**src/rtl/io_bus_responder_if.sv**
```systemverilog
// Processor-side I/O bus bundle for io_bus_responder.
// master = processor core, slave = responder.
interface io_bus_responder_if;
    logic [31:0] Adr;
    logic [31:0] WriteData;
    logic        MemWrite;
    logic        IOSel;
    logic [31:0] IORdData;

    modport master (
        output Adr,
        output WriteData,
        output MemWrite,
        input  IOSel,
        input  IORdData
    );

    modport slave (
        input  Adr,
        input  WriteData,
        input  MemWrite,
        output IOSel,
        output IORdData
    );
endinterface

```
**src/rtl/io_bus_responder.sv**
```systemverilog
// Memory-mapped I/O responder: byte TX FIFO plus a
// reloading down-counter timer with sticky expired/irq.
module io_bus_responder #(
    parameter logic [31:0] BASE_ADDR = 32'hFFFF_FF00,
    parameter int          DEPTH     = 4
) (
    input  logic                clk,
    input  logic                reset,
    io_bus_responder_if.slave   bus,
    output logic [7:0]          tx_data,
    output logic                tx_valid,
    input  logic                tx_ready,
    output logic                irq
);

    localparam int AW = $clog2(DEPTH);
    localparam int CW = AW + 1;

    logic [7:0]    mem_q [DEPTH];
    logic [AW-1:0] wptr_q, wptr_d;
    logic [AW-1:0] rptr_q, rptr_d;
    logic [CW-1:0] count_q, count_d;
    logic          ovf_q, ovf_d;
    logic [31:0]   tload_q, tload_d;
    logic [31:0]   tcount_q, tcount_d;
    logic          en_q, en_d;
    logic          exp_q, exp_d;

    logic        wr_en, wr_tx, wr_st, wr_tl, wr_tc;
    logic        full, empty, push, pop, set_exp;
    logic [31:0] wd;
    logic [31:0] status;

    assign wd        = bus.WriteData;
    assign bus.IOSel = (bus.Adr[31:5] == BASE_ADDR[31:5]);
    assign wr_en     = bus.IOSel & bus.MemWrite
                     & (bus.Adr[1:0] == 2'b00);
    assign wr_tx     = wr_en & (bus.Adr[4:2] == 3'd0);
    assign wr_st     = wr_en & (bus.Adr[4:2] == 3'd1);
    assign wr_tl     = wr_en & (bus.Adr[4:2] == 3'd2);
    assign wr_tc     = wr_en & (bus.Adr[4:2] == 3'd3);

    assign full     = (count_q == CW'(DEPTH));
    assign empty    = (count_q == '0);
    assign tx_valid = ~empty;
    assign tx_data  = mem_q[rptr_q];
    assign pop      = tx_valid & tx_ready;
    // A concurrent pop frees the slot, so a full FIFO still accepts.
    assign push     = wr_tx & (~full | pop);
    assign irq      = exp_q & en_q;

    assign status = {23'd0, 5'(count_q), exp_q, ovf_q, empty, full};

    always_comb begin
        bus.IORdData = 32'd0;
        if (bus.IOSel) begin
            case (bus.Adr[4:0])
                5'h04:   bus.IORdData = status;
                5'h08:   bus.IORdData = tload_q;
                5'h0C:   bus.IORdData = {31'd0, en_q};
                5'h10:   bus.IORdData = tcount_q;
                default: bus.IORdData = 32'd0;
            endcase
        end
    end

    always_comb begin
        wptr_d  = wptr_q + AW'(push);
        rptr_d  = rptr_q + AW'(pop);
        count_d = count_q;
        unique case (1'b1)
            push & ~pop: count_d = count_q + CW'(1);
            pop & ~push: count_d = count_q - CW'(1);
            default:     count_d = count_q;
        endcase

        ovf_d = ovf_q;
        if (wr_st & wd[2])
            ovf_d = 1'b0;
        if (wr_tx & full & ~pop)
            ovf_d = 1'b1;
    end

    always_comb begin
        tload_d  = tload_q;
        tcount_d = tcount_q;
        en_d     = en_q;
        exp_d    = exp_q;
        set_exp  = 1'b0;
        if (wr_tl) begin
            tload_d  = wd;
            tcount_d = wd;
        end else if (en_q) begin
            if (tcount_q != 32'd0) begin
                tcount_d = tcount_q - 32'd1;
            end else begin
                tcount_d = tload_q;
                set_exp  = 1'b1;
            end
        end
        if (wr_tc)
            en_d = wd[0];
        // Set beats a same-cycle software clear.
        if (wr_st & wd[3])
            exp_d = 1'b0;
        if (set_exp)
            exp_d = 1'b1;
    end

    always_ff @(posedge clk) begin
        if (push)
            mem_q[wptr_q] <= wd[7:0];
    end

    always_ff @(posedge clk) begin
        if (reset) begin
            wptr_q   <= '0;
            rptr_q   <= '0;
            count_q  <= '0;
            ovf_q    <= 1'b0;
            tload_q  <= 32'd0;
            tcount_q <= 32'd0;
            en_q     <= 1'b0;
            exp_q    <= 1'b0;
        end else begin
            wptr_q   <= wptr_d;
            rptr_q   <= rptr_d;
            count_q  <= count_d;
            ovf_q    <= ovf_d;
            tload_q  <= tload_d;
            tcount_q <= tcount_d;
            en_q     <= en_d;
            exp_q    <= exp_d;
        end
    end

endmodule

```
**src/flat_wrapper.sv**
```systemverilog
// flat-port wrapper written by rule: the top's interface ports become plain ports
module io_bus_responder_flat 
#(
    parameter logic [31:0] BASE_ADDR = 32'hFFFF_FF00,
    parameter int          DEPTH     = 4
)
  (clk, reset, tx_data, tx_valid, tx_ready, irq, bus_Adr, bus_WriteData, bus_MemWrite, bus_IOSel, bus_IORdData);
  io_bus_responder_if bus_i ();
  input  logic clk;
  input  logic reset;
  output logic [7:0] tx_data;
  output logic tx_valid;
  input  logic tx_ready;
  output logic irq;
  input wire logic [$bits(bus_i.Adr)-1:0] bus_Adr;
  input wire logic [$bits(bus_i.WriteData)-1:0] bus_WriteData;
  input wire logic [$bits(bus_i.MemWrite)-1:0] bus_MemWrite;
  output wire logic [$bits(bus_i.IOSel)-1:0] bus_IOSel;
  output wire logic [$bits(bus_i.IORdData)-1:0] bus_IORdData;
  assign bus_i.Adr = bus_Adr;
  assign bus_i.WriteData = bus_WriteData;
  assign bus_i.MemWrite = bus_MemWrite;
  assign bus_IOSel = bus_i.IOSel;
  assign bus_IORdData = bus_i.IORdData;
  io_bus_responder #(.BASE_ADDR(BASE_ADDR), .DEPTH(DEPTH)) u_core (.clk(clk), .reset(reset), .bus(bus_i), .tx_data(tx_data), .tx_valid(tx_valid), .tx_ready(tx_ready), .irq(irq));
endmodule
```
**config.mk**
```make
export PLATFORM = ihp-sg13g2
export DESIGN_NAME = io_bus_responder_flat
export DESIGN_NICKNAME = d
export VERILOG_FILES = /design/src/rtl/io_bus_responder_if.sv /design/src/rtl/io_bus_responder.sv /design/src/flat_wrapper.sv
export SDC_FILE = /design/constraint.sdc
export NUM_CORES = 1
export LEC_CHECK = 0
export CAP_MARGIN = 5
export CORE_ASPECT_RATIO = 1.2
export CORE_UTILIZATION = 63
export CTS_CLUSTER_DIAMETER = 200
export CTS_CLUSTER_SIZE = 8
export DETAILED_ROUTE_END_ITERATION = 7
export DONT_BUFFER_PORTS = 1
export PLACE_DENSITY = 0.82
export SETUP_SLACK_MARGIN = 0.5
export SYNTH_ARGS = -nofsm -noshare
export SYNTH_HDL_FRONTEND = slang
export SYNTH_SLANG_ARGS = --single-unit
```
**constraint.sdc**
```tcl
create_clock -name clk -period 2.6 [get_ports clk]
set_input_delay 0.78 -clock clk [delete_from_list [all_inputs] [get_ports clk]]
set_output_delay 0.78 -clock clk [all_outputs]
set_load 0.03 [all_outputs]
```
==> flow_summary.json, run 1 <==
{
  "status": "complete, but fails checks",
  "violations": "max-fanout violations",
  "die_w_um": 157,
  "rows": 38,
  "ant_nets": 0,
  "ctsHtreeMaxLevel": 4,
  "pin_count": 111,
  "hold_viol_final": 0,
  "ys.flop_type": "dfrbpq_1",
  "slew_viol_final": 0,
  "placed_cell_area_sq_um": 12700,
  "clkLatencyLatePin_ns": 0.30,
  "nets": 920,
  "detail_route.wl_per_cell_um": 28.7,
  "crit_path_end_kind": "output pin",
  "worstHoldEndpoint": "u_core.tload_q[18]",
  "cts_buffer_depth": 2,
  "grt_first_pass_wirelength_mm": 38.6,
  "startpoint_type": "input pin",
  "fmax_ghz": 0.404,
  "vdd_drop_max_v": 0.00906,
  "yosysWarningCount": 1,
  "place_inst": 822,
  "n_antenna_cell": 0,
  "synthToLayoutAreaGrowth_pct": 21.9,
  "max-cap-violations": 0,
  "clock_skew_ns": 0.00662,
  "via_per_inst": 6.63,
  "power.leakage_uw": 0.336,
  "die-area_sq_um": 28400,
  "final_cells": 856,
  "grt-ovfl-total": 0,
  "hp-class": "flop to flop",
  "cts.sinks": 106,
  "p_per_area_nw_per_um2": 267,
  "min_delay_path_depth": 2,
  "cts-root-buf": "buf_8",
  "cts_tree": "built",
  "r2r_end": "u_core.tcount_q[18]",
  "finalSetupViolCount": 0,
  "die_h_um": 181,
  "netlist_area_sq_um": 11200,
  "tap_cells": 0,
  "ys_types": 34,
  "r2r-start": "u_core.tcount_q[14]",
  "synth_top_area_share_pct": 46.3,
  "yosys.area.top_type": "dfrbpq_1",
  "r2r_setup_slack_ns": 0.74,
  "rsz0062_at_grt": "yes",
  "firstDrtPassIters": 4,
  "drcViolationCount": 0,
  "wl_metal2_mm": 13.6,
  "reg2reg_depth": 8,
  "min_period_ns": 2.48,
  "syn_inst": 700,
  "min_from": "u_core.tload_q[18]",
  "fin_tns_setup_ns": 0,
  "drt_iter0_markers": 478,
  "required_ns": 1.82,
  "fp.coreArea_sq_um": 17400,
  "drive_above_1_share_pct": 13.3,
  "dr_total_vias": 5678,
  "place.gp.congestion": 0.502,
  "antenna_found_initial": 0,
  "drv_fanout": 1,
  "grt_max_degree": 69,
  "hpwl_mm": 18.8,
  "grt_usage_pct": 11.8,
  "cp_data_arrival_time_ns": 1.70,
  "tightest_slew_ns": 0.360,
  "grt_pass1_vias": 5540,
  "io_buffers": 0,
  "synth_commonest_cells": "dfrbpq_1, nand2_1, a21oi_1",
  "worst-setup-path-type": "input pin to output pin",
  "ys_seq_area_share_pct": 46.3,
  "cts_buffers": 17,
  "dr_wl_metal4_mm": 1.50,
  "syn_avg_cell_area_sq_um": 16.0,
  "initial_core_util_pct": 64.2,
  "wl_metal3_mm": 9.48,
  "final_area_sq_um": 13700,
  "yosysMostFrequentCell": "dfrbpq_1",
  "synth_seq_cells": 106,
  "period_share_pct": 95.3,
  "path_clk_slew_ns": 0.03,
  "synthTopCellsByArea": "dfrbpq_1, a21oi_1, a22oi_1",
  "worst-path-max-fanout": 7,
  "totalWireLength_mm": 24.6,
  "slew_headroom_pct": 85.6
}
-- how the worst max path moves through the flow --
stage | start | end | slack, ns
after CTS | bus_Adr[10] | bus_IORdData[24] | 0.12
final | bus_Adr[16] | bus_IORdData[0] | 0.12
after floorplan | bus_Adr[13] | bus_IORdData[22] | 0.22
after detailed placement | bus_Adr[13] | bus_IORdData[4] | 0.07
after global routing | bus_Adr[16] | bus_IORdData[23] | 0.05
after global placement | bus_Adr[13] | bus_IORdData[2] | 0.07
-- timing repair --
| action | CTS | global route |
|---|---|---|
| hold buffers | 0 | 0 |
| hold endpoints to repair | 0 | 0 |
| gates resized for setup | 12 | 11 |
| setup endpoints to repair | 63 | 62 |
| setup buffers | 6 | 5 |
| pin swaps | 6 | 4 |
-- state kept, by name (all words and copies together), names as in the netlist --
name,flops
u_core.tcount_q,32
u_core.mem_q,32
u_core.exp_q,1
u_core.count_q,3
u_core.rptr_q,2
u_core.ovf_q,1
u_core.tload_q,32
u_core.en_q,1
u_core.wptr_q,2
-- worst max-delay path: stages --
cell and delay (ns):
nand4_1 0.15, nor4_2 0.18, nand4_1 0.11, buf_2 0.12
buf_8 0.09, buf_16 0.08, a21oi_2 0.08, buf_8 0.10
-- cell type report --
cell class	instances	area [sq um]
clock buffer	17	749
clock inverter	6	32.7
fill	706	3780
inverter	14	88.9
multi-input combinational	507	5470
sequential	106	5190
tie	106	769
timing repair buffer	100	1360
-- metrics by stage --
step / util, % / setup WS, ns / hold slack [ns] / power [uW]
floorplan: - / 0.221 / 0.282 / 2270
global placement: 72.6 / 0.0749 / 0.288 / 2260
detailed placement: 72.6 / 0.0675 / 0.295 / 2260
CTS: 77.8 / 0.123 / 0.302 / 3660
global route: 78.3 / 0.0466 / 0.316 / 3720
finish: 78.3 / 0.123 / 0.302 / 3650
-- layout by cell type (no fill, tap or decap), drive strengths merged, types with 30 or more instances in the layout --
cell type	count
a21oi	79
a22oi	58
buf	117
dfrbpq	106
mux2	32
nand2	80
nand2b	30
nand3	39
nor2	46
tiehi	106
-- power by group --
part / switching [uW] / internal [uW]
Combinational: 31.0 / 7.13
Sequential: 0.000000496 / 2210
Clock: 478 / 928
-- kinds of logic after synthesis --
group | after synthesis | share of synthesized area (%)
AOI/OAI and AO/OA | 157 | 13.8
xor gates and xnor gates | 25 | 3.24
buffers and inverters | 86 | 6.20
DFF | 106 | 46.3
muxes | 40 | 7.90
other | 1 | 0.0648
and+or+nand+nor | 285 | 22.4
-- layer usage --
metal,track usage [%],up-vias
Metal5,0,-
Metal4,0.481,2
Metal3,16.1,267
Metal2,32.3,2641
Metal1,-,2768
(Power assumes the default switching activity.)
==> run 2: changes to the inputs <==
- clock period: 2.6 -> 2.4 ns (I/O delays scaled with it)
==> run 2 against run 1 <==
The run ends with max-fanout violations, negative setup slack unresolved. Combinational power is 20% higher. Cell count is 3.3% higher. Non-clock buffer count is 28 higher. First-iteration DRC count is 20% higher. Utilization is 6.4 points higher. Sequential power is 8% higher. Clock skew is 0.0030 ns lower. Global-route usage is 0.66 points higher. Worst hold slack worse by 0.0011 ns. Largest cell class unchanged.
==> flow_summary.json, run 2 (synthesized netlist as in run 1, its figures left out) <==
{
  "violations": "max-fanout violations, negative setup slack",
  "n_antenna_cell": 0,
  "required_ns": 2.57,
  "tightest_slew_ns": 0.467,
  "rsz0062_at_grt": "yes",
  "worst_slack_ns": -0.0390,
  "period_share_pct": 102,
  "clkLatencyLatePin_ns": 0.30,
  "final_cells": 884,
  "tap_cells": 0,
  "via_per_inst": 6.96,
  "drt_iter0_markers": 575,
  "top_regs": "u_core.mem_q x32, u_core.tcount_q x32, u_core.tload_q x32",
  "rows": 38,
  "firstDrtPassIters": 4,
  "synthToLayoutAreaGrowth_pct": 31.9,
  "grt_first_pass_wirelength_mm": 40.5,
  "fp.coreArea_sq_um": 17400,
  "nets": 948,
  "max-cap-violations": 0,
  "min_period_ns": 2.44,
  "die_h_um": 181,
  "finalSetupViolCount": 23,
  "dr_total_vias": 6153,
  "p_per_area_nw_per_um2": 269,
  "ant_nets": 0,
  "status": "complete, but fails checks",
  "worst-path-max-fanout": 8,
  "fmax_ghz": 0.410,
  "power.leakage_uw": 0.307,
  "hold_viol_final": 0,
  "antenna_found_initial": 0,
  "mostFrequentLayoutCells": "dfrbpq_1, tiehi, a22oi_1, nand2_1, a21oi_1",
  "io_buffers": 0,
  "drcViolationCount": 0,
  "detail_route.wl_per_cell_um": 32.6,
  "cts-root-buf": "buf_8",
  "clock_skew_ns": 0.00357,
  "pin_count": 111,
  "initial_core_util_pct": 64.2,
  "hpwl_mm": 19.2,
  "crit_path_end_kind": "flop",
  "cp_data_arrival_time_ns": 2.61,
  "total_power_uw": 3980,
  "grt-ovfl-total": 0,
  "grt_pass1_vias": 5660,
  "path_clk_slew_ns": 0.03,
  "hp-class": "flop to flop",
  "vdd_drop_max_v": 0.00642,
  "totalWireLength_mm": 28.8,
  "cts_buffers": 17,
  "drive_above_1_share_pct": 22.6,
  "startpoint_type": "input pin",
  "fin_hold_ws_ns": 0.300,
  "place.gp.congestion": 0.491,
  "fillers": 543,
  "ctsHtreeMaxLevel": 4,
  "place_inst": 829,
  "die_w_um": 157,
  "cts_tree": "built",
  "grt_usage_pct": 12.5,
  "cts_buffer_depth": 2,
  "grt_max_degree": 69,
  "worst-setup-path-type": "input pin to flop",
  "drv_fanout": 1,
  "slew_viol_final": 0,
  "slew_headroom_pct": 81.4,
  "cts.sinks": 106,
  "die-area_sq_um": 28400,
  "post-route-util_pct": 84.7
}
run 2: changes by cell type in the layout (fill, tap and decap cells not counted), moves of 2 or more:
cell and change:
nor2_2 +2, buf_8 +14, buf_16 +10, buf_4 +6, a21oi_1 -25, a21oi_2 +25, nand2_1 -29, nand2_2 +29
nor2_1 -2
run 2: timing repair:
item,4_1_cts,5_1_grt
hold endpoints to repair,0,0
hold buffers,0,0
endpoints found under the setup margin,52,128
setup buffers,15,17
resized for setup,16,116
pin swaps,6,40
run 2: worst max-delay path, stage by stage:
cell and delay (ns):
nand4_1 0.12, buf_1 0.09, buf_2 0.08, buf_2 0.08, buf_1 0.06, buf_1 0.06
buf_1 0.07, buf_2 0.07, buf_1 0.06, buf_1 0.06, or4_1 0.19, nor4_2 0.25
and2_2 0.18, nand4_1 0.17, buf_4 0.18, mux2_1 0.17
run 2: final timing paths:
kind | depth (start not counted) | startpoint | to | slack, ns
max | 16 | bus_Adr[22] | u_core.mem_q[2][3] | -0.04
min | 2 | u_core.tload_q[25] | u_core.tload_q[25] | 0.30
max reg2reg | 8 | u_core.tcount_q[25] | u_core.tcount_q[12] | 0.50
min reg2reg | 2 | u_core.tload_q[25] | u_core.tload_q[25] | 0.30
run 2: layer usage:
layer | share of wire (%) | global-route usage (%) | vias up | wire (um)
Metal1 | - | - | 2832 | -
Metal2 | 54 | 33.9 | 2900 | 15500
Metal3 | 37 | 16.5 | 411 | 10600
Metal4 | 9.3 | 1.21 | 10 | 2690
Metal5 | 0.24 | 0 | - | 70
run 2: area by class of cell:
| cell class | instances | area, sq um | share of cell area (%) |
|---|---|---|---|
| clock buffers | 17 | 749 | 5.07 |
| clock inverters | 6 | 32.7 | 0.221 |
| inverters | 14 | 88.9 | 0.601 |
| multi-input cells | 507 | 5740 | 38.8 |
| flip-flops and latches | 106 | 5190 | 35.1 |
| tie cells | 106 | 769 | 5.20 |
| repair buffers | 128 | 2210 | 15.0 |
run 2: power breakdown:
part	total [uW]	internal [uW]	switching, uW
combinational	46.1	9.51	36.5
clock	1540	1010	539
sequential	2390	2390	0.000000612
total	3980	3410	575
run 2: metrics by stage:
stage / worst slack (ns) / TNS (ns) / instance area [sq um]
after detailed placement: -0.0318 / -0.0969 / 12800
after floorplan: 0.141 / 0 / 12200
after global placement: 0.000926 / 0 / 12800
after global routing: -0.117 / -5.66 / 14800
final: -0.0390 / -0.256 / 14800
after CTS: 0.00279 / 0 / 13800
==> run 3: changes to the inputs <==
- ABC_AREA: not set -> 1
- clock period: 2.4 -> 2.35 ns (I/O delays scaled with it)
==> run 3 against run 2 <==
Sequential power rose by 2%. Cell count up 16%. Clock skew is 0.0041 ns higher. The flow finishes with violations (max-fanout violations). Worst setup slack improved by 0.13 ns.
==> flow_summary.json, run 3 <==
{
  "status": "complete, but fails checks",
  "violations": "max-fanout violations",
  "startpoint_type": "input pin",
  "yosysMostFrequentCell": "nand2_1",
  "r2r_setup_slack_ns": 0.27,
  "gr-max-usage-layer": "Metal2",
  "initial_core_util_pct": 64.2,
  "r2r-start": "u_core.tcount_q[0]",
  "top_regs": "u_core.mem_q x32, u_core.tcount_q x32, u_core.tload_q x32",
  "grt_max_degree": 69,
  "ys.flop_type": "dfrbpq_1",
  "min_period_ns": 2.26,
  "slew_viol_final": 0,
  "place.gp.congestion": 0.497,
  "slew_headroom_pct": 86.2,
  "p_int_uw": 3490,
  "vdd_drop_max_v": 0.00800,
  "final-seq-area_sq_um": 5200,
  "pin_count": 111,
  "reg2reg_depth": 13,
  "use_metal4_pct": 1.08,
  "clock_skew_ns": 0.00763,
  "final_area_sq_um": 15100,
  "final_common_cell": "nand2_1",
  "synthTopCellsByArea": "dfrbpq_1, nand2_1, a21oi_1",
  "io_buffers": 0,
  "cts_tree": "built",
  "final_cells": 1029,
  "clkLatencyLatePin_ns": 0.30,
  "yosysWarningCount": 1,
  "fillers": 514,
  "drv_fanout": 1,
  "hold_viol_final": 0,
  "firstDrtPassIters": 8,
  "p_seq_share_pct": 59.7,
  "min_delay_path_depth": 2,
  "rsz0062_at_grt": "yes",
  "rows": 38,
  "syn_inst": 791,
  "die-area_sq_um": 28200,
  "grt-ovfl-total": 0,
  "min_from": "u_core.mem_q[0][7]",
  "syn_avg_cell_area_sq_um": 14.0,
  "cts_buffer_depth": 2,
  "cts-root-buf": "buf_8",
  "ys_types": 30,
  "crit_path_end_kind": "output pin",
  "metal2_usage_pct": 36.0,
  "fin_tns_setup_ns": 0,
  "yosys.area.top_type": "dfrbpq_1",
  "power_frac_comb_pct": 1.6,
  "p_per_area_nw_per_um2": 270,
  "totalWireLength_mm": 31.6,
  "cts_buffers": 17,
  "fmax_ghz": 0.443,
  "p_clk_share_pct": 38.7,
  "placed_cell_area_sq_um": 12500,
  "ctsHtreeMaxLevel": 4,
  "p_sw_uw": 602,
  "detail_route.wl_per_cell_um": 30.8,
  "worst-setup-path-type": "input pin to output pin",
  "tap_cells": 0,
  "nets": 1093,
  "path_clk_slew_ns": 0.03,
  "netlist_area_sq_um": 11100,
  "cts.sinks": 106,
  "worst-path-max-fanout": 5,
  "synth_top_area_share_pct": 46.8,
  "n_antenna_cell": 0,
  "dr_total_vias": 7182,
  "via_per_inst": 6.98,
  "drcViolationCount": 0,
  "power.leakage_uw": 0.284,
  "cp_data_arrival_time_ns": 1.55,
  "grt_first_pass_wirelength_mm": 42.1,
  "drt_iter0_markers": 881,
  "grt_usage_pct": 12.8,
  "place_inst": 931,
  "finalSetupViolCount": 0,
  "synth_seq_cells": 106,
  "hp-class": "flop to flop",
  "period_share_pct": 96.1,
  "ys_seq_area_share_pct": 46.8,
  "max-cap-violations": 0,
  "required_ns": 1.64,
  "worstHoldEndpoint": "u_core.mem_q[0][7]",
  "mostFrequentLayoutCells": "nand2_1, tiehi, dfrbpq_1, a21oi_1, o21ai_1",
  "die_w_um": 156,
  "grt_pass1_vias": 6156,
  "tightest_slew_ns": 0.347,
  "fin_hold_ws_ns": 0.288,
  "r2r_end": "u_core.tcount_q[29]",
  "synthToLayoutAreaGrowth_pct": 36.1,
  "drive_above_1_share_pct": 22.1,
  "fp.coreArea_sq_um": 17300,
  "synth_commonest_cells": "nand2_1, a21oi_1, dfrbpq_1",
  "multi_input_area_sq_um": 5380,
  "hpwl_mm": 19.1,
  "swShare_pct": 14.7,
  "grt_use_metal3_pct": 16.1,
  "antenna_found_initial": 0,
  "die_h_um": 180,
  "ant_nets": 0
}
[run 3: routing by layer]
| metal | wire length, um | share of wire, % | up-vias |
|---|---|---|---|
| Metal5 | 40 | 0.13 | - |
| Metal3 | 10800 | 34 | 697 |
| Metal1 | - | - | 3189 |
| Metal2 | 15900 | 50 | 3292 |
| Metal4 | 4940 | 16 | 4 |
[run 3: logic make-up (layout without fill, tap and decap cells)]
group                     after synthesis  in the layout  synth area share (%)
and+or+nand+nor                       310            310                  22.7
AOI/OAI and AO/OA                     250            250                  21.6
buffers and inverters                 114            247                  7.55
DFF                                   106            106                  46.8
xor gates and xnor gates               10             10                  1.31
other                                   1            106                0.0654
[run 3: worst max path at each step]
stage | slack [ns] | startpoint | end
finish | 0.09 | bus_Adr[0] | bus_IORdData[4]
global route | 0.04 | bus_Adr[2] | bus_IORdData[2]
CTS | 0.14 | bus_Adr[3] | bus_IORdData[17]
detailed placement | 0.08 | bus_Adr[0] | bus_IORdData[17]
global placement | 0.13 | bus_Adr[0] | bus_IORdData[14]
floorplan | 0.25 | bus_Adr[7] | bus_IORdData[11]
[run 3: stage by stage]
stage | power (uW) | setup WS (ns) | util [%]
final | 4090 | 0.0921 | 87.3
after global routing | 4160 | 0.0374 | 87.3
after CTS | 4060 | 0.138 | 81.1
after detailed placement | 2510 | 0.0754 | 72.5
after global placement | 2500 | 0.130 | 72.5
after floorplan | 2510 | 0.251 | -
[run 3: power by group through the flow]
stage | Clock [uW] | Sequential, uW | Combinational (uW)
floorplan | 0 | 2460 | 43.4
global placement | 0 | 2460 | 39.9
detailed placement | 0 | 2460 | 41.1
CTS | 1570 | 2440 | 50.2
global route | 1660 | 2440 | 70.3
finish | 1580 | 2440 | 63.9
[run 3: critical path: stages]
cell and delay (ns):
nor3_2 0.11, buf_1 0.11, nand2_2 0.08, nor2_2 0.15, buf_2 0.12, a22oi_1 0.08
a21oi_2 0.20
[run 3: repair_timing]
item                                    in CTS  in global routing
setup buffers                               38                 37
resized for setup                           84                131
hold buffers                                 0                  0
pin swaps                                   45                 76
endpoints found under the setup margin     108                133
[run 3: area by class of cell]
class,instances,share of cell area [%]
timing repair buffer,163,16.9
clock inverter,6,0.216
multi-input combinational,570,35.6
tie,106,5.09
inverter,61,2.82
clock buffer,17,4.96
sequential,106,34.4
